`src/rtl/uart_pkg.sv`:
```
// uart_pkg -- shared definitions for the buffered UART transmitter.
//   bit_cycles() : clocks per serial bit, rounded to nearest
//   tx_state_t   : transmitter FSM state encoding
//   FRAME_BITS   : bits per 8N1 frame (start + 8 data + stop)
//   DATA_BITS    : data bits per frame
package uart_pkg;

    localparam int FRAME_BITS = 10;
    localparam int DATA_BITS  = 8;

    typedef enum logic [1:0] {
        IDLE  = 2'd0,
        START = 2'd1,
        DATA  = 2'd2,
        STOP  = 2'd3
    } tx_state_t;

    // Rounded division so e.g. 50 MHz / 9600 gives 5208 rather than truncating.
    function automatic int bit_cycles(input int clk_hz, input int baud);
        return (clk_hz + baud / 2) / baud;
    endfunction

endpackage

```
`src/rtl/uart_tx_buffered_if.sv`:
```
// uart_tx_buffered_if -- write-side bus of the buffered UART transmitter.
//   wr_en, wr_data : byte write strobe and data (driven by master)
//   fifo_full      : FIFO holds DEPTH bytes
//   fifo_empty     : FIFO holds no bytes
//   level          : FIFO occupancy, $clog2(DEPTH)+1 bits
//   overflow       : sticky, a write was dropped because the FIFO was full
interface uart_tx_buffered_if #(
    parameter int DEPTH = 16
);
    localparam int LVL_W = $clog2(DEPTH) + 1;

    logic             wr_en;
    logic [7:0]       wr_data;
    logic             fifo_full;
    logic             fifo_empty;
    logic [LVL_W-1:0] level;
    logic             overflow;

    modport master (
        output wr_en, wr_data,
        input  fifo_full, fifo_empty, level, overflow
    );

    modport slave (
        input  wr_en, wr_data,
        output fifo_full, fifo_empty, level, overflow
    );

endinterface

```
`src/rtl/tx_sync_fifo.sv`:
```
// tx_sync_fifo -- single-clock DEPTH x 8 FIFO with show-ahead read.
//   clk, reset_n : clock, asynchronous active-high reset
//   wr_en/wr_data: write; ignored while full
//   rd_en        : pop the head entry; ignored while empty
//   rd_data      : head entry, valid whenever empty is low
//   full, empty, level : status derived from the registered pointers
module tx_sync_fifo #(
    parameter int DEPTH = 16
) (
    input  logic                     clk,
    input  logic                     reset_n,
    input  logic                     wr_en,
    input  logic [7:0]               wr_data,
    input  logic                     rd_en,
    output logic [7:0]               rd_data,
    output logic                     full,
    output logic                     empty,
    output logic [$clog2(DEPTH):0]   level
);

    localparam int ADDR_W = $clog2(DEPTH);
    localparam int PTR_W  = ADDR_W + 1;

    logic [7:0]       mem [DEPTH];
    logic [PTR_W-1:0] wr_ptr;
    logic [PTR_W-1:0] rd_ptr;
    logic             wr_ok;
    logic             rd_ok;

    assign wr_ok = wr_en && !full;
    assign rd_ok = rd_en && !empty;

    // Extra pointer MSB distinguishes full from empty when the addresses match.
    assign full  = (wr_ptr[ADDR_W] != rd_ptr[ADDR_W]) &&
                   (wr_ptr[ADDR_W-1:0] == rd_ptr[ADDR_W-1:0]);
    assign empty = (wr_ptr == rd_ptr);
    assign level = wr_ptr - rd_ptr;

    // NOTE: sequential state uses non-blocking assignments so every register
    // samples the pre-edge values, independent of block evaluation order.
    always_ff @(posedge clk or posedge reset_n) begin
        if (reset_n) begin
            wr_ptr <= '0;
            rd_ptr <= '0;
        end else begin
            if (wr_ok) wr_ptr <= wr_ptr + PTR_W'(1);
            if (rd_ok) rd_ptr <= rd_ptr + PTR_W'(1);
        end
    end

    // NOTE: the storage array is deliberately not reset; the pointers alone
    // define which entries are valid, and leaving it unreset keeps it a plain RAM.
    always_ff @(posedge clk) begin
        if (wr_ok) mem[wr_ptr[ADDR_W-1:0]] <= wr_data;
    end

    assign rd_data = mem[rd_ptr[ADDR_W-1:0]];

endmodule

```
`src/rtl/uart_tx_buffered.sv`:
```
// uart_tx_buffered -- 8N1 UART transmitter fed from a DEPTH-entry byte FIFO.
//   clk_50MHz : system clock, rising edge
//   reset_n   : asynchronous, active-high reset (aborts any frame, flushes FIFO)
//   bus       : write side (wr_en, wr_data, fifo_full, fifo_empty, level, overflow)
//   tx        : registered serial line, idle high
//   busy      : a frame is in progress (state != IDLE)
// Frames are sent back to back while the FIFO has data. tx is registered from
// the state, so the line trails the FSM by one clock; bit widths are unaffected.
module uart_tx_buffered
    import uart_pkg::*;
#(
    parameter int CLK_HZ = 50_000_000,
    parameter int BAUD   = 9600,
    parameter int DEPTH  = 16
) (
    input  logic              clk_50MHz,
    input  logic              reset_n,
    uart_tx_buffered_if.slave bus,
    output logic              tx,
    output logic              busy
);

    localparam int BIT_CYCLES = bit_cycles(CLK_HZ, BAUD);
    localparam int CNT_W      = (BIT_CYCLES > 1) ? $clog2(BIT_CYCLES) : 1;
    localparam int BIT_IDX_W  = $clog2(DATA_BITS);
    localparam int LVL_W      = $clog2(DEPTH) + 1;

    localparam logic [CNT_W-1:0]     BAUD_LAST = CNT_W'(BIT_CYCLES - 1);
    localparam logic [BIT_IDX_W-1:0] BIT_LAST  = BIT_IDX_W'(DATA_BITS - 1);

    tx_state_t            state;
    logic [CNT_W-1:0]     baud_cnt;
    logic [BIT_IDX_W-1:0] bit_cnt;
    logic [7:0]           shift;
    logic                 tx_q;
    logic                 overflow_q;

    logic                 baud_end;
    logic                 pop;
    logic [7:0]           fifo_rd_data;
    logic                 fifo_full;
    logic                 fifo_empty;
    logic [LVL_W-1:0]     fifo_level;

    tx_sync_fifo #(
        .DEPTH(DEPTH)
    ) u_fifo (
        .clk     (clk_50MHz),
        .reset_n (reset_n),
        .wr_en   (bus.wr_en),
        .wr_data (bus.wr_data),
        .rd_en   (pop),
        .rd_data (fifo_rd_data),
        .full    (fifo_full),
        .empty   (fifo_empty),
        .level   (fifo_level)
    );

    assign baud_end = (baud_cnt == BAUD_LAST);

    // Pop from IDLE, or at the very end of a stop bit so the next start bit
    // follows with no idle gap.
    assign pop = !fifo_empty && ((state == IDLE) || (state == STOP && baud_end));

    always_ff @(posedge clk_50MHz or posedge reset_n) begin
        if (reset_n) begin
            state    <= IDLE;
            baud_cnt <= '0;
            bit_cnt  <= '0;
            shift    <= '0;
            tx_q     <= 1'b1;
        end else begin
            unique case (state)
                IDLE:  tx_q <= 1'b1;
                START: tx_q <= 1'b0;
                DATA:  tx_q <= shift[0];
                STOP:  tx_q <= 1'b1;
                default: tx_q <= 1'b1;
            endcase

            unique case (state)
                IDLE: begin
                    baud_cnt <= '0;
                    bit_cnt  <= '0;
                    if (pop) begin
                        shift <= fifo_rd_data;
                        state <= START;
                    end
                end
                START: begin
                    if (baud_end) begin
                        baud_cnt <= '0;
                        bit_cnt  <= '0;
                        state    <= DATA;
                    end else begin
                        baud_cnt <= baud_cnt + CNT_W'(1);
                    end
                end
                DATA: begin
                    if (baud_end) begin
                        baud_cnt <= '0;
                        shift    <= {1'b0, shift[7:1]};
                        if (bit_cnt == BIT_LAST) begin
                            bit_cnt <= '0;
                            state   <= STOP;
                        end else begin
                            bit_cnt <= bit_cnt + BIT_IDX_W'(1);
                        end
                    end else begin
                        baud_cnt <= baud_cnt + CNT_W'(1);
                    end
                end
                STOP: begin
                    if (baud_end) begin
                        baud_cnt <= '0;
                        if (pop) begin
                            shift <= fifo_rd_data;
                            state <= START;
                        end else begin
                            state <= IDLE;
                        end
                    end else begin
                        baud_cnt <= baud_cnt + CNT_W'(1);
                    end
                end
                default: state <= IDLE;
            endcase
        end
    end

    // Sticky until reset: any write presented while full is lost.
    always_ff @(posedge clk_50MHz or posedge reset_n) begin
        if (reset_n) begin
            overflow_q <= 1'b0;
        end else if (bus.wr_en && fifo_full) begin
            overflow_q <= 1'b1;
        end
    end

    assign tx             = tx_q;
    assign busy           = (state != IDLE);
    assign bus.fifo_full  = fifo_full;
    assign bus.fifo_empty = fifo_empty;
    assign bus.level      = fifo_level;
    assign bus.overflow   = overflow_q;

endmodule

```
`src/flat_wrapper.sv`:
```
// flat-port wrapper written by rule: the top's interface ports become plain ports
module uart_tx_buffered_flat import uart_pkg::*;
#(
    parameter int CLK_HZ = 50_000_000,
    parameter int BAUD   = 9600,
    parameter int DEPTH  = 16
)
  (clk_50MHz, reset_n, tx, busy, bus_wr_en, bus_wr_data, bus_fifo_full, bus_fifo_empty, bus_level, bus_overflow);
  uart_tx_buffered_if #(.DEPTH(DEPTH)) bus_i ();
  input  logic clk_50MHz;
  input  logic reset_n;
  output logic tx;
  output logic busy;
  input wire logic [$bits(bus_i.wr_en)-1:0] bus_wr_en;
  input wire logic [$bits(bus_i.wr_data)-1:0] bus_wr_data;
  output wire logic [$bits(bus_i.fifo_full)-1:0] bus_fifo_full;
  output wire logic [$bits(bus_i.fifo_empty)-1:0] bus_fifo_empty;
  output wire logic [$bits(bus_i.level)-1:0] bus_level;
  output wire logic [$bits(bus_i.overflow)-1:0] bus_overflow;
  assign bus_i.wr_en = bus_wr_en;
  assign bus_i.wr_data = bus_wr_data;
  assign bus_fifo_full = bus_i.fifo_full;
  assign bus_fifo_empty = bus_i.fifo_empty;
  assign bus_level = bus_i.level;
  assign bus_overflow = bus_i.overflow;
  uart_tx_buffered #(.CLK_HZ(CLK_HZ), .BAUD(BAUD), .DEPTH(DEPTH)) u_core (.clk_50MHz(clk_50MHz), .reset_n(reset_n), .bus(bus_i), .tx(tx), .busy(busy));
endmodule
```
`config.mk`:
```
export PLATFORM = asap7
export DESIGN_NAME = uart_tx_buffered_flat
export DESIGN_NICKNAME = d
export VERILOG_FILES = /design/src/rtl/uart_pkg.sv /design/src/rtl/uart_tx_buffered_if.sv /design/src/rtl/tx_sync_fifo.sv /design/src/rtl/uart_tx_buffered.sv /design/src/flat_wrapper.sv
export SDC_FILE = /design/constraint.sdc
export NUM_CORES = 1
export LEC_CHECK = 0
export BUFFER_PORTS_ARGS = -buffer_cell BUFx3_ASAP7_75t_R
export CELL_PAD_IN_SITES_DETAIL_PLACEMENT = 1
export CELL_PAD_IN_SITES_GLOBAL_PLACEMENT = 1
export CORE_ASPECT_RATIO = 0.9
export CORE_MARGIN = 3
export CORE_UTILIZATION = 23
export CORNER = WC
export DETAILED_ROUTE_END_ITERATION = 10
export PLACE_DENSITY = 0.53
export SLEW_MARGIN = 20
export SYNTH_ARGS = -nofsm -noshare
export SYNTH_HDL_FRONTEND = slang
export SYNTH_SLANG_ARGS = --single-unit
export TNS_END_PERCENT = 10
```
`constraint.sdc`:
```
# times in ps, capacitances in fF
create_clock -name clk_50MHz -period 690 [get_ports clk_50MHz]
set_clock_uncertainty 5 [all_clocks]
set_input_delay 103.5 -clock clk_50MHz [delete_from_list [all_inputs] [get_ports clk_50MHz]]
set_output_delay 103.5 -clock clk_50MHz [all_outputs]
set_load 2 [all_outputs]
```
-- Word-level counts from Yosys, hierarchy flattened
Memory sizes are Yosys's and may differ from the RTL's.
Cells that the tools add are included.
W data, S select, Z words.
- word-level logic and storage cells: 65
- ROM bits: 0
- memories kept: 1
- input bits: 11
- output and inout bits: 10
- register bits: 38
- bits in latches: 0
- bits in writable memories: 128
- memories (memory ; words ; bits a word ; read ports ; clocked after Yosys merged registers in ; wr ports ; RTL line ; text):
    u_core.u_fifo.mem ; 16 ; 8 ; 1 ; 0 ; 1 ; tx_sync_fifo.sv:24 ; logic [7:0] mem [DEPTH];
- $mul: 0
- order comparisons: 0
- div/mod/pow operators: 0
- bitwise logic cells: 0
- shift operators: 0
- add/sub/neg operators: 5
- equal/unequal tests: 13
- mux-type cells: 20
- reduce and logical (&&, ||, !) cells: 18
- operators with widths (kind ; count):
    $pmux W13 S2 ; 1
    $mux W8 ; 3
    $pmux W8 S3 ; 1
    $add A13 B1 Y13 const B ; 1
    $eq A13 B13 Y1 const B ; 1
    $mux W13 ; 1
    $add A5 B1 Y5 const B ; 2
    $mux W2 ; 5
    $mux W3 ; 3
    $pmux W3 S3 ; 1
    $ne A2 B1 Y1 const B ; 4
    $pmux W2 S4 ; 1
    $logic_and A1 B1 Y1 ; 6
    $reduce_and A3 Y1 ; 2
    $reduce_bool A3 Y1 ; 2
    $eq A5 B5 Y1 ; 1
    $reduce_and A5 Y1 ; 1
    $sub A5 B5 Y5 ; 1
    $eq A2 B2 Y1 const B ; 2
    $eq A4 B4 Y1 ; 1
    $add A3 B1 Y3 const B ; 1
    $eq A3 B3 Y1 const B ; 1
    $mux W1 ; 3
    $pmux W1 S3 ; 1
    9 further kinds ; 10

-- Longest topological paths before layout
Gate-level depths: netlist of the first run.
- depth in word-level cells: 7
- mapped depth: 9
- mapped depth without buffers: 7

-- Modules after synthesis
A second synthesis of the first run with hierarchy kept.
- cell total of the unflattened synthesis: 924
- area, all modules: 121.364 µm²
- modules (own cells, without submodules) (module ; cells an instance ; instances ; area each (µm²) ; sequential area each (µm²)):
    tx_sync_fifo ; 751 ; 1 ; 97.613 ; 41.116
    uart_tx_buffered ; 173 ; 1 ; 23.751 ; 10.614

-- Least setup slack after synthesis of the first run
OpenSTA, ideal clock, no wires.
- path kind: flip-flop to output port
- start point: register u_core.u_fifo.rd_ptr[0]
- end point: output port bus_level[4]
- data required time: 581.5 ps
- slack: 147.8 ps
- path buffers: 2
- cell stages (with the launch flop): 10
- arrival: 433.7 ps
- cell sequence: DFFASRHQNx1 BUFx6f INVx1 BUFx2 AND2x2 FAx1 INVx1 FAx1 FAx1 XNOR2x2
- cells in the longest elaborated chain, start to end: 1
- ends and longest elaborated chain (what ; RTL line ; text):
    start: declaration ; tx_sync_fifo.sv:26 ; logic [PTR_W-1:0] rd_ptr;
    start signal: assignment ; tx_sync_fifo.sv:47 ; if (rd_ok) rd_ptr <= rd_ptr + PTR_W'(1);
    $sub A5 B5 Y5 ; tx_sync_fifo.sv:37 ; assign level = wr_ptr - rd_ptr;
    end: declaration ; flat_wrapper.sv:18 ; output wire logic [$bits(bus_i.level)-1:0] bus_level;
Every way passes these cells.

-- Worst setup path after layout of the first run
- start point: register u_core.u_fifo.rd_ptr[1]
- end point: output port bus_level[4]
Same word-level chain as after synthesis.

==> results of run 1 <==
## cells in the final DEF (no fill, tap or decap), types with 4 or more instances in the layout
master	synthesis	layout
AND3x1_ASAP7_75t_R	11	11
OR4x1_ASAP7_75t_R	7	7
OR5x1_ASAP7_75t_R	4	4
DFFHQNx1_ASAP7_75t_R	128	128
OA21x2_ASAP7_75t_R	129	129
OA211x2_ASAP7_75t_R	64	64
BUFx24_ASAP7_75t_R	0	5
BUFx16f_ASAP7_75t_R	0	16
XNOR2x2_ASAP7_75t_R	8	8
OR2x2_ASAP7_75t_R	5	5
INVx1_ASAP7_75t_R	93	92
OA33x2_ASAP7_75t_R	14	14
NAND2x1_ASAP7_75t_R	139	139
DFFASRHQNx1_ASAP7_75t_R	38	38
AOI21x1_ASAP7_75t_R	11	11
OR3x1_ASAP7_75t_R	9	9
NAND2x2_ASAP7_75t_R	14	14
OAI22x1_ASAP7_75t_R	8	8
AND2x2_ASAP7_75t_R	17	17
OAI21x1_ASAP7_75t_R	4	4
BUFx3_ASAP7_75t_R	1	20
XOR2x2_ASAP7_75t_R	7	7
NOR2x1_ASAP7_75t_R	5	5
BUFx2_ASAP7_75t_R	46	12
TIEHIx1_ASAP7_75t_R	1	38
AO21x1_ASAP7_75t_R	80	80
## area by class of cell
type | instances | area (um2) | area share (%)
multi-input cells | 556 | 57.46 | 43.34
flip-flops and latches | 166 | 51.73 | 39.02
clock buffers | 22 | 6.896 | 5.202
well taps | 158 | 4.607 | 3.475
inverters | 94 | 4.141 | 3.123
repair buffers | 37 | 4.126 | 3.112
clock inverters | 10 | 1.954 | 1.474
tie cells | 38 | 1.662 | 1.254
## registers in the layout, indices dropped and copies added (netlist names)
register / flops
u_core.u_fifo.mem: 128
u_core.baud_cnt: 13
u_core.shift: 8
u_core.u_fifo.rd_ptr: 5
u_core.u_fifo.wr_ptr: 5
u_core.bit_cnt: 3
u_core.state: 2
u_core.bus.overflow: 1
u_core.tx: 1
## power by group through the flow
| stage | clock network, W | logic, W | registers [W] |
|---|---|---|---|
| floorplan | 0 | 0.000346 | 0.000433 |
| global placement | 0 | 0.000383 | 0.000437 |
| detailed placement | 0 | 0.000384 | 0.000437 |
| CTS | 0.000290 | 0.000386 | 0.000431 |
| global route | 0.000298 | 0.000406 | 0.000435 |
| finish | 0.000286 | 0.000383 | 0.000430 |
## stage by stage
stage          power [W]  std cells  hold WS, ps  area [um2]
2_1_floorplan  0.0007792        915        74.37       120.7
3_3_place_gp   0.0008199       1045        77.20       122.4
3_5_place_dp   0.0008207       1045        78.02       122.4
4_1_cts         0.001106       1077        22.53       131.3
5_1_grt         0.001138       1081        18.74       132.6
6_report        0.001099       1081        23.33       132.6
## layer usage
| layer | GRT usage (%) | share of wire (%) | up-vias | wire [um] |
|---|---|---|---|---|
| M1 | - | - | 2998 | - |
| M2 | 10.34 | 48 | 4525 | 1358 |
| M3 | 7.538 | 45 | 226 | 1280 |
| M4 | 1.214 | 4.7 | 29 | 131 |
| M5 | 0.7845 | 1.6 | 0 | 45 |
| M6 | 0 | 0 | 0 | 0 |
| M7 | 0 | 0 | - | 0 |
## cell families (layout without fill, tap and decap cells)
group / Yosys count / count (layout) / share of synthesized area (%)
flops: 166 / 166 / 43.44
buf+inv: 155 / 163 / 8.265
compound gates: 313 / 313 / 27.77
xor+xnor: 19 / 19 / 2.608
other cells: 1 / 38 / 0.03673
fa+ha+maj: 5 / 5 / 0.7347
simple gates: 219 / 219 / 17.14
## final timing paths
path	to	depth (start not counted)
setup reg to reg	u_core.u_fifo.mem[1][2]	5
hold reg to reg	u_core.shift[4]	1
max in group asynchronous	u_core.shift[1]	3
setup / recovery	bus_level[4]	7
hold / removal	u_core.bus.overflow	2
min in group asynchronous	u_core.u_fifo.wr_ptr[1]	2
## worst max-delay path: stages (launching register included)
cell and delay, ps:
DFFASRHQNx1_ASAP7_75t_R 117, INVx1_ASAP7_75t_R 61, FAx1_ASAP7_75t_R 47, INVx1_ASAP7_75t_R 30
FAx1_ASAP7_75t_R 37, FAx1_ASAP7_75t_R 48, XNOR2x2_ASAP7_75t_R 66, BUFx3_ASAP7_75t_R 31
==> impl_metrics.sql, run 1 <==
INSERT INTO impl_metrics (metric_group, metric, value, unit) VALUES
('critical_path', 'critPathLaunch', 'u_core.u_fifo.rd_ptr[1]', ''),
('clocking', 'clk_path_buf_depth', '2', ''),
('sta', 'setup_total_negative_slack', '0', 'ps'),
('logic_synthesis', 'synth-seq-cells', '166', ''),
('detailed_routing', 'route.antenna.remaining_nets', '0', ''),
('logic_synthesis', 'synth_top_area_share', '31.35', '%'),
('cells_and_area', 'layout-drive-gt1-share', '36.29', '%'),
('clocking', 'postCtsSetupBuffers', '0', ''),
('pwr', 'max-vdd-ir-drop', '0.002866', 'V'),
('detailed_routing', 'viasPerCell', '7.195', ''),
('sta', 'drv_slew', '0', ''),
('logic_synthesis', 'synthesis.yosys.warnings', '1', ''),
('placement', 'gp_congestion', '0.5293', ''),
('detailed_routing', 'routed_wl', '2.815', 'mm'),
('global_routing', 'grt_pass1_vias', '7134', ''),
('logic_synthesis', 'netlist.top_cell.by_area', 'DFFHQNx1_ASAP7_75t_R', ''),
('sta', 'min_tclk_post_route', '659.9', 'ps'),
('logic_synthesis', 'post_synthesis_instance_total', '878', ''),
('floorplan', 'placeableCoreArea', '510.3', 'um2'),
('critical_path', 'worstPathArrival', '551', 'ps'),
('floorplan', 'initial_utilization', '23.34', '%'),
('critical_path', 'regToRegSetupSlack', '118', 'ps'),
('pwr', 'internal-power', '0.0007727', 'W'),
('sta', 'setup_slack_after_layout', '30.06', 'ps'),
('pwr', 'sequential_cell_fraction_of_total_power', '39.1', '%'),
('logic_synthesis', 'async_flop_share', '22.89', '%'),
('sta', 'setup_viol', '0', ''),
('logic_synthesis', 'post_synth_num_cell_types', '40', ''),
('sta', 'grt_setup_unrepaired', 'no', ''),
('clocking', 'clk_pin_slew_worst_paths', '20', 'ps'),
('min_path', 'hold_removal_path_class', 'input port to flip-flop', ''),
('critical_path', 'kind_of_end_point_of_the_critical_path', 'output pin', ''),
('detailed_routing', 'wire_per_inst', '2.604', 'um'),
('sta', 'max_clock_freq', '1515', 'MHz'),
('sta', 'timing.final.crit_share', '95.64', '%'),
('clocking', 'hold_buffers', '0', ''),
('pwr', 'share_comb_of_total_power', '34.9', '%'),
('global_routing', 'grt_overflow_total', '0', ''),
('placement', 'buffer_ports.inserted', '20', ''),
('critical_path', 'regToRegStartpoint', 'u_core.u_fifo.rd_ptr[2]', ''),
('logic_synthesis', 'top_cells_by_area_in_the_synthesized_netlist', 'DFFHQNx1_ASAP7_75t_R 31%, DFFASRHQNx1_ASAP7_75t_R 12%, OA21x2_ASAP7_75t_R 11%', ''),
('sta', 'hold_viol_final', '0', ''),
('cells_and_area', 'n_antenna_cell', '0', ''),
('clocking', 'clockRootBuffer', 'BUFx8_ASAP7_75t_R', ''),
('detailed_routing', 'drtPass1Iterations', '3', ''),
('clocking', 'cts_htree_levels', '4', ''),
('global_routing', 'groute.usage.overall', '4.080', '%'),
('critical_path', 'critical_path_peak_fanout', '4', ''),
('floorplan', 'chipHeight', '27.59', 'um'),
('cells_and_area', 'area_growth', '11.34', '%'),
('run_status', 'run_status', 'complete, no violations', ''),
('logic_synthesis', 'avgSynthCellArea', '0.1356', 'um2'),
('min_path', 'holdCritStartpoint', 'bus_wr_en', ''),
('floorplan', 'placement_rows', '79', ''),
('logic_synthesis', 'syn_area', '119.1', 'um2'),
('logic_synthesis', 'synth-seq-area-share', '43.44', '%'),
('sta', 'worst_pin_slew', '230.7', 'ps'),
('logic_synthesis', 'yosysMostFrequentCell', 'NAND2x1_ASAP7_75t_R', ''),
('floorplan', 'boundaryPins', '21', ''),
('cells_and_area', 'layout.core_utilization', '25.98', '%'),
('pwr', 'power_per_cell_area', '8287', 'nW/um2'),
('sta', 'max_slew_margin', '27.89', '%'),
('clocking', 'cts_buffers', '17', ''),
('pwr', 'netSwitchingFraction', '29.53', '%'),
('critical_path', 'crit_type', 'flip-flop to output pin', ''),
('cells_and_area', 'layout.nets', '924', ''),
('logic_synthesis', 'post_synth_most_frequent_cells', '139 x NAND2x1_ASAP7_75t_R, 129 x OA21x2_ASAP7_75t_R, 128 x DFFHQNx1_ASAP7_75t_R', ''),
('clocking', 'cts_sinks', '166', ''),
('critical_path', 'type_of_origin_of_the_critical_path', 'flip-flop', ''),
('critical_path', 'cp.required', '582', 'ps'),
('job', 'drv.max_cap_violation_count', '0', '');
(Power assumes the default switching activity.)
==> run 2: changes to the inputs <==
--- a/config.mk
+++ b/config.mk
@@ -5,6 +5,7 @@
 export SDC_FILE = /design/constraint.sdc
 export NUM_CORES = 1
 export LEC_CHECK = 0
+export ABC_AREA = 1
 export BUFFER_PORTS_ARGS = -buffer_cell BUFx3_ASAP7_75t_R
 export CELL_PAD_IN_SITES_DETAIL_PLACEMENT = 1
 export CELL_PAD_IN_SITES_GLOBAL_PLACEMENT = 1
@@ -17,5 +18,7 @@
 export SLEW_MARGIN = 20
 export SYNTH_ARGS = -nofsm -noshare
 export SYNTH_HDL_FRONTEND = slang
+export SYNTH_HIERARCHICAL = 1
+export SYNTH_MINIMUM_KEEP_SIZE = 0
 export SYNTH_SLANG_ARGS = --single-unit
 export TNS_END_PERCENT = 10
==> run 2 against run 1 <==
Against the previous run:
- count of clock-buffer cells in the layout unchanged
- area after synthesis up 35%
- global-route usage is 0.32 points higher
- critical path type unchanged
- largest cell class unchanged
==> impl_metrics.sql, run 2 <==
INSERT INTO impl_metrics (metric_group, metric, value, unit) VALUES
('run_status', 'run_status', 'complete, no violations', ''),
('sta', 'max_slew_margin', '33.92', '%'),
('logic_synthesis', 'synth-adder-area-share', '0.3358', '%'),
('detailed_routing', 'route.antenna.remaining_nets', '0', ''),
('logic_synthesis', 'top_cells_by_area_in_the_synthesized_netlist', 'DFFHQNx1_ASAP7_75t_R 23%, NAND3x1_ASAP7_75t_R 14%, OAI21x1_ASAP7_75t_R 14%', ''),
('min_path', 'hold-path-cell-count', '2', ''),
('min_path', 'hold_end', 'u_core/bus.overflow', ''),
('detailed_routing', 'routed.top_layer', 'M5', ''),
('logic_synthesis', 'synth_compound_area_share', '22.91', '%'),
('clocking', 'cts_tree', 'done', ''),
('global_routing', 'grt_pass1_vias', '9507', ''),
('logic_synthesis', 'syn_area', '160.7', 'um2'),
('sta', 'grt_setup_unrepaired', 'no', ''),
('global_routing', 'global_route_wire_length_before_repair', '5.731', 'mm'),
('detailed_routing', 'drtPass1Iterations', '3', ''),
('critical_path', 'type_of_origin_of_the_critical_path', 'flip-flop', ''),
('sta', 'hold_viol_final', '0', ''),
('floorplan', 'placeableCoreArea', '683.3', 'um2'),
('detailed_routing', 'm4WireLength', '146', 'um'),
('logic_synthesis', 'synth-seq-cells', '166', ''),
('cells_and_area', 'layout.cells.most_common', 'OAI21x1_ASAP7_75t_R', ''),
('placement', 'dpl_cell_area', '164.2', 'um2'),
('global_routing', 'grt_max_degree', '52', ''),
('cells_and_area', 'layout.nets', '1272', ''),
('floorplan', 'initial_utilization', '23.51', '%'),
('clocking', 'cts_sinks', '166', ''),
('logic_synthesis', 'post_synthesis_instance_total', '1240', ''),
('critical_path', 'crit_type', 'flip-flop to output pin', ''),
('detailed_routing', 'detailedRoute.firstIterationViolations', '110', ''),
('placement', 'buffer_ports.inserted', '20', ''),
('floorplan', 'placement_rows', '91', ''),
('critical_path', 'critical_path.cell_chain', 'BUFx2 -> INVx1 -> NOR2x1 -> FAx1 -> BUFx3 -> FAx1 -> INVx1 -> BUFx3', ''),
('detailed_routing', 'routedLengthm2', '1.921', 'mm'),
('sta', 'min_tclk_post_route', '646.7', 'ps'),
('sta', 'worst_pin_slew', '211.4', 'ps'),
('job', 'drv.max_cap_violation_count', '0', ''),
('clocking', 'clk_pin_slew_worst_paths', '22', 'ps'),
('cells_and_area', 'largest_register_ff_count', '128', ''),
('cells_and_area', 'n_antenna_cell', '0', ''),
('critical_path', 'worstPathArrival', '538', 'ps'),
('critical_path', 'kind_of_end_point_of_the_critical_path', 'output pin', ''),
('critical_path', 'critical_path_peak_fanout', '5', ''),
('logic_synthesis', 'yosysMostFrequentCell', 'OAI21x1_ASAP7_75t_R', ''),
('placement', 'place_inst', '1466', ''),
('critical_path', 'regToRegEndpoint', 'u_core/shift[7]', ''),
('sta', 'timing.final.crit_share', '93.72', '%'),
('pwr', 'power_per_cell_area', '6250', 'nW/um2'),
('logic_synthesis', 'synthesis.yosys.warnings', '34', ''),
('detailed_routing', 'viasPerCell', '6.718', ''),
('cells_and_area', 'fillers', '3461', ''),
('logic_synthesis', 'synth-seq-area-share', '32.20', '%'),
('global_routing', 'grt_overflow_total', '0', ''),
('clocking', 'clk_path_buf_depth', '2', ''),
('placement', 'gp_congestion', '0.5502', ''),
('pwr', 'p_leak', '1758', 'nW'),
('floorplan', 'die_area', '1052', 'um2'),
('detailed_routing', 'routed_wl', '3.800', 'mm'),
('sta', 'drv_slew', '0', ''),
('clocking', 'hold_buffers', '0', ''),
('cells_and_area', 'layout-drive-gt1-share', '15.35', '%'),
('floorplan', 'boundaryPins', '21', ''),
('logic_synthesis', 'synth_comb_area_leader', 'simple AND/OR/NAND/NOR gates', ''),
('critical_path', 'regToRegSetupSlack', '116', 'ps'),
('logic_synthesis', 'avgSynthCellArea', '0.1296', 'um2'),
('clocking', 'cts_htree_levels', '4', ''),
('detailed_routing', 'drc_errors', '0', ''),
('placement', 'dp_hpwl', '2.594', 'mm'),
('critical_path', 'worst_path_max_delay_cell', 'DFFASRHQNx1_ASAP7_75t_R', ''),
('clocking', 'cts_buffers', '17', ''),
('logic_synthesis', 'yosys.area_share.xor_xnor', '1.924', '%'),
('floorplan', 'die_w', '33.86', 'um'),
('logic_synthesis', 'most_used_flip_flop_cell_after_synthesis', 'DFFHQNx1_ASAP7_75t_R', ''),
('cells_and_area', 'finish.cell_count_without_fillers', '1498', ''),
('cells_and_area', 'layout_common_cells', '193 x OAI21x1_ASAP7_75t_R, 185 x NAND2x1_ASAP7_75t_R, 170 x INVx1_ASAP7_75t_R, 141 x NAND3x1_ASAP7_75t_R, 128 x DFFHQNx1_ASAP7_75t_R', ''),
('logic_synthesis', 'netlist.top_cell.by_area', 'DFFHQNx1_ASAP7_75t_R', ''),
('min_path', 'holdCritStartpoint', 'bus_wr_en', ''),
('sta', 'setup_total_negative_slack', '0', 'ps'),
('cells_and_area', 'area_growth', '6.960', '%'),
('logic_synthesis', 'async_flop_share', '22.89', '%'),
('critical_path', 'r2r_cell_count', '10', ''),
('min_path', 'hold_removal_path_class', 'input port to flip-flop', ''),
('clocking', 'clock_latency', '120', 'ps'),
('sta', 'setup_viol', '0', ''),
('detailed_routing', 'routed-wl-m3', '1.703', 'mm'),
('global_routing', 'groute.usage.overall', '4.400', '%'),
('pwr', 'max-vdd-ir-drop', '0.002527', 'V'),
('detailed_routing', 'via_count', '10063', ''),
('logic_synthesis', 'post_synth_most_frequent_cells', '193 x OAI21x1_ASAP7_75t_R, 185 x NAND2x1_ASAP7_75t_R, 174 x INVx1_ASAP7_75t_R', ''),
('logic_synthesis', 'synth_top_area_share', '23.23', '%'),
('logic_synthesis', 'synth_simple_gate_area_share', '31.27', '%'),
('cells_and_area', 'cell_area_after_layout', '171.9', 'um2'),
('detailed_routing', 'wire_per_inst', '2.537', 'um'),
('floorplan', 'chipHeight', '31.07', 'um'),
('critical_path', 'timing.critical_path.slowest_cell_delay', '98', 'ps'),
('critical_path', 'regToRegStartpoint', 'u_core/u_fifo/rd_ptr[0]', ''),
('cells_and_area', 'layout.core_utilization', '25.15', '%'),
('clocking', 'clockRootBuffer', 'BUFx8_ASAP7_75t_R', ''),
('critical_path', 'cp.required', '582', 'ps'),
('sta', 'max_clock_freq', '1546', 'MHz'),
('logic_synthesis', 'post_synth_num_cell_types', '34', '');
-- run 2: changes by cell type in the layout (fill, tap and decap cells not counted), moves of 14 or more --
cell / before / now
OA211x2_ASAP7_75t_R: 64 / 0
OA21x2_ASAP7_75t_R: 129 / 29
INVx1_ASAP7_75t_R: 92 / 170
OA33x2_ASAP7_75t_R: 14 / 0
AOI21x1_ASAP7_75t_R: 11 / 41
NAND2x1_ASAP7_75t_R: 139 / 185
NOR2x1_ASAP7_75t_R: 5 / 42
OAI21x1_ASAP7_75t_R: 4 / 193
NAND3x1_ASAP7_75t_R: 0 / 141
-- run 2: final cells by class --
type / instances / area (um2) / area share [%]
Clock buffer: 22 / 6.197 / 3.606
Clock inverter: 8 / 1.166 / 0.6787
Inverter: 185 / 8.442 / 4.912
Multi-Input combinational cell: 792 / 90.69 / 52.77
Sequential cell: 166 / 51.73 / 30.10
Tap cell: 228 / 6.648 / 3.869
Tie cell: 38 / 1.662 / 0.9672
Timing Repair Buffer: 59 / 5.322 / 3.097
-- run 2: timing repair --
item,CTS,global route
pin swaps,2,0
setup endpoints to repair,2,2
resized for setup,2,1
setup buffers,1,1
-- run 2: per-stage QoR --
step	worst slack, ps	hold WS [ps]	power, W
2_1_floorplan	169.9	81.33	0.0007688
6_report	43.34	12.57	0.001074
5_1_grt	7.224	6.424	0.001118
3_3_place_gp	94.99	85.56	0.0008228
3_5_place_dp	92.93	86.68	0.0008266
4_1_cts	8.288	8.880	0.001084
-- run 2: power breakdown --
group | internal, W | switching (W) | leakage (nW)
sequential | 0.000359 | 0.0000328 | 447
combinational | 0.000159 | 0.000265 | 1170
clock | 0.000154 | 0.000103 | 146
total | 0.000672 | 0.000401 | 1760
-- run 2: routing by layer --
layer	vias to the layer above	global-route usage (%)
M5	0	0.4829
M3	190	7.949
M6	0	0
M4	30	1.227
M2	5901	11.69
M7	-	0
M1	3942	-
-- run 2: how the worst max path moves through the flow --
stage | startpoint | endpoint | slack, ps | depth (start not counted)
finish | u_core/u_fifo/wr_ptr[0] | bus_level[2] | 43 | 8
global route | u_core/u_fifo/wr_ptr[0] | bus_level[2] | 7 | 8
CTS | u_core/u_fifo/rd_ptr[0] | bus_level[2] | 8 | 7
detailed placement | u_core/u_fifo/rd_ptr[0] | u_core/shift[7] | 93 | 10
global placement | u_core/u_fifo/rd_ptr[0] | u_core/shift[7] | 95 | 10
floorplan | u_core/u_fifo/rd_ptr[2] | bus_level[4] | 170 | 6
-- run 2: cell families (layout without fill, tap and decap cells) --
kind of cell,after synthesis,after routing
XOR/XNOR,19,19
adder cells (fa/ha/maj),3,3
other,2,38
AND/OR/NAND/NOR,432,432
flip-flops,166,166
buffers and inverters,280,274
AO/OA/AOI/OAI,338,338
-- run 2: critical path, delay by kind of cell (launching register included) --
kind,cells,cell delay [ps]
and+or+nand+nor,1,29
buffers and inverters,5,185
DFF,1,98
adders and majority gates,2,108
==> run 3: changes to the inputs <==
--- a/config.mk
+++ b/config.mk
@@ -7,14 +7,15 @@
 export LEC_CHECK = 0
 export ABC_AREA = 1
 export BUFFER_PORTS_ARGS = -buffer_cell BUFx3_ASAP7_75t_R
+export CAP_MARGIN = 25
 export CELL_PAD_IN_SITES_DETAIL_PLACEMENT = 1
 export CELL_PAD_IN_SITES_GLOBAL_PLACEMENT = 1
 export CORE_ASPECT_RATIO = 0.9
 export CORE_MARGIN = 3
-export CORE_UTILIZATION = 23
+export CORE_UTILIZATION = 25
 export CORNER = WC
 export DETAILED_ROUTE_END_ITERATION = 10
-export PLACE_DENSITY = 0.53
+export PLACE_DENSITY = 0.55
 export SLEW_MARGIN = 20
 export SYNTH_ARGS = -nofsm -noshare
 export SYNTH_HDL_FRONTEND = slang
==> run 3 against run 2 <==
Against the previous run:
- cell count shrank 0.60%
- highest routed layer unchanged
- critical path depth shrank 1
- critical path type unchanged
- combinational power is essentially flat
- count of clock-buffer cells in the layout grew 1
- non-clock buffer count shrank 4
- critical endpoint is now bus_level[3]
- largest cell class unchanged
- sequential cell count is the same
- register-to-register slack lost 17 ps
- power shrank 0.68%
- die area shrank 6.5%
- first-iteration DRC count grew 21%
==> impl_metrics.sql, run 3 (synthesized netlist as in run 2, its figures left out) <==
INSERT INTO impl_metrics (metric_group, metric, value, unit) VALUES
('detailed_routing', 'route.antenna.remaining_nets', '0', ''),
('cells_and_area', 'layout.cells.most_common', 'OAI21x1_ASAP7_75t_R', ''),
('detailed_routing', 'viasPerCell', '6.841', ''),
('detailed_routing', 'drtPass1Iterations', '4', ''),
('sta', 'grt_setup_unrepaired', 'no', ''),
('clocking', 'cts_buffers', '17', ''),
('pwr', 'share_comb_of_total_power', '39.6', '%'),
('floorplan', 'chipHeight', '30.05', 'um'),
('clocking', 'clk_path_buf_depth', '2', ''),
('cells_and_area', 'fillers', '3202', ''),
('clocking', 'hold_buffers', '0', ''),
('cells_and_area', 'layout_common_cells', '193 x OAI21x1_ASAP7_75t_R, 185 x NAND2x1_ASAP7_75t_R, 170 x INVx1_ASAP7_75t_R, 141 x NAND3x1_ASAP7_75t_R, 128 x DFFHQNx1_ASAP7_75t_R', ''),
('floorplan', 'placement_rows', '88', ''),
('detailed_routing', 'detailedRoute.firstIterationViolations', '133', ''),
('floorplan', 'boundaryPins', '21', ''),
('clocking', 'cts_sinks', '166', ''),
('global_routing', 'groute.usage.overall', '4.656', '%'),
('sta', 'max_slew_margin', '34.08', '%'),
('min_path', 'hold_removal_path_class', 'input port to flip-flop', ''),
('critical_path', 'worstPathArrival', '548', 'ps'),
('sta', 'worst_pin_slew', '211.0', 'ps'),
('detailed_routing', 'routed_wl', '3.785', 'mm'),
('clocking', 'clockRootBuffer', 'BUFx8_ASAP7_75t_R', ''),
('cells_and_area', 'area_growth', '6.361', '%'),
('global_routing', 'global_route_wire_length_before_repair', '5.700', 'mm'),
('floorplan', 'initial_utilization', '25.35', '%'),
('run_status', 'run_status', 'complete, no violations', ''),
('detailed_routing', 'wire_per_inst', '2.542', 'um'),
('placement', 'dp_hpwl', '2.553', 'mm'),
('floorplan', 'die_w', '32.72', 'um'),
('critical_path', 'regToRegStartpoint', 'u_core/u_fifo/rd_ptr[0]', ''),
('floorplan', 'placeableCoreArea', '633.8', 'um2'),
('sta', 'max_clock_freq', '1523', 'MHz'),
('sta', 'min_tclk_post_route', '656.7', 'ps'),
('placement', 'buffer_ports.inserted', '20', ''),
('critical_path', 'type_of_origin_of_the_critical_path', 'flip-flop', ''),
('sta', 'hold_viol_final', '0', ''),
('global_routing', 'grt_max_degree', '53', ''),
('pwr', 'netSwitchingFraction', '37.42', '%'),
('sta', 'drv_slew', '0', ''),
('sta', 'setup_total_negative_slack', '0', 'ps'),
('pwr', 'max-vdd-ir-drop', '0.002346', 'V'),
('cells_and_area', 'n_antenna_cell', '0', ''),
('critical_path', 'kind_of_end_point_of_the_critical_path', 'output pin', ''),
('placement', 'gp_congestion', '0.5562', ''),
('critical_path', 'crit_type', 'flip-flop to output pin', ''),
('clocking', 'cts_htree_levels', '4', ''),
('pwr', 'power_per_cell_area', '6242', 'nW/um2'),
('global_routing', 'grt_overflow_total', '0', ''),
('min_path', 'hold-path-cell-count', '2', ''),
('cells_and_area', 'largest_register_ff_count', '128', ''),
('critical_path', 'critical_path_peak_fanout', '4', ''),
('sta', 'holdWs', '17.30', 'ps'),
('critical_path', 'regToRegEndpoint', 'u_core/shift[5]', ''),
('critical_path', 'r2r_cell_count', '11', ''),
('clocking', 'clk_pin_slew_worst_paths', '20', 'ps'),
('pwr', 'sequential_cell_fraction_of_total_power', '36.7', '%'),
('sta', 'setup_slack_after_layout', '33.33', 'ps'),
('pwr', 'total_switching_power', '0.0003992', 'W'),
('critical_path', 'cp.required', '582', 'ps'),
('clocking', 'postCtsSetupBuffers', '0', ''),
('clocking', 'post_cts_resize_count', '0', ''),
('sta', 'timing.final.crit_share', '95.17', '%'),
('cells_and_area', 'layout-drive-gt1-share', '15.22', '%'),
('min_path', 'hold_end', 'u_core/bus.overflow', ''),
('clocking', 'clock_latency', '117', 'ps'),
('pwr', 'power.share.clock', '23.7', '%'),
('cells_and_area', 'layout.nets', '1268', ''),
('detailed_routing', 'via_count', '10186', ''),
('placement', 'post-place-ws', '123.3', 'ps'),
('sta', 'setup_viol', '0', ''),
('floorplan', 'die_area', '983.3', 'um2'),
('global_routing', 'grt_pass1_vias', '9559', ''),
('min_path', 'holdCritStartpoint', 'bus_wr_en', ''),
('detailed_routing', 'drc_errors', '0', ''),
('pwr', 'internal-power', '0.0006658', 'W'),
('pwr', 'p_leak', '1748', 'nW'),
('critical_path', 'regToRegSetupSlack', '99', 'ps'),
('clocking', 'cts_tree', 'done', ''),
('job', 'drv.max_cap_violation_count', '0', '');
run 3: changes by cell type in the layout (fill, tap and decap cells not counted), moves of 2 or more:
| cell | previous run | this run |
|---|---|---|
| INVx5_ASAP7_75t_R | 4 | 1 |
| CKINVDCx5p33_ASAP7_75t_R | 2 | 0 |
| INVx6_ASAP7_75t_R | 1 | 5 |
| BUFx3_ASAP7_75t_R | 23 | 21 |
| INVx4_ASAP7_75t_R | 1 | 3 |
| BUFx5_ASAP7_75t_R | 6 | 4 |
| BUFx6f_ASAP7_75t_R | 4 | 6 |
run 3: critical path, cell delays in order, from the launching register on:
cell                     delay, ps
DFFASRHQNx1_ASAP7_75t_R        111
BUFx2_ASAP7_75t_R               54
INVx1_ASAP7_75t_R               31
NOR2x1_ASAP7_75t_R              27
FAx1_ASAP7_75t_R                66
FAx1_ASAP7_75t_R                52
XOR2x2_ASAP7_75t_R              62
BUFx3_ASAP7_75t_R               28
run 3: through the flow:
stage	power (W)	std cells	util (%)	cell area (um2)
global route	0.001109	1489	26.96	170.9
detailed placement	0.0008236	1457	25.87	164.0
floorplan	0.0007688	1276	-	162.2
finish	0.001067	1489	26.96	170.9
CTS	0.001076	1489	26.96	170.9
global placement	0.0008197	1457	25.87	164.0
run 3: layer usage:
layer / track usage, % / vias to the layer above / wire length, um
M7: 0 / - / 0
M6: 0 / 0 / 0
M5: 0.6975 / 0 / 42
M4: 1.209 / 39 / 155
M3: 8.666 / 251 / 1734
M2: 12.01 / 5960 / 1852
M1: - / 3936 / -
run 3: how the worst max path moves through the flow:
stage	startpoint	slack, ps	end
global route	u_core/u_fifo/rd_ptr[0]	8	bus_level[2]
global placement	u_core/u_fifo/rd_ptr[0]	124	u_core/shift[1]
detailed placement	u_core/u_fifo/rd_ptr[0]	123	u_core/shift[1]
CTS	u_core/u_fifo/rd_ptr[0]	18	bus_level[3]
finish	u_core/u_fifo/wr_ptr[0]	33	bus_level[3]
floorplan	u_core/u_fifo/rd_ptr[2]	170	bus_level[4]
run 3: power groups by stage:
stage / Sequential [W] / Combinational, W / Clock (W)
floorplan: 0.000394 / 0.000375 / 0
global placement: 0.000398 / 0.000422 / 0
detailed placement: 0.000399 / 0.000425 / 0
CTS: 0.000392 / 0.000427 / 0.000257
global route: 0.000396 / 0.000448 / 0.000265
finish: 0.000391 / 0.000423 / 0.000253
run 3: final cells by class:
| class | count | area (um2) | area share (%) |
|---|---|---|---|
| Multi-Input combinational cell | 792 | 90.69 | 53.07 |
| Sequential cell | 166 | 51.73 | 30.27 |
| Clock inverter | 9 | 0.8602 | 0.5034 |
| Tap cell | 221 | 6.444 | 3.771 |
| Inverter | 185 | 8.442 | 4.940 |
| Timing Repair Buffer | 55 | 5.030 | 2.943 |
| Tie cell | 38 | 1.662 | 0.9726 |
| Clock buffer | 23 | 6.036 | 3.532 |
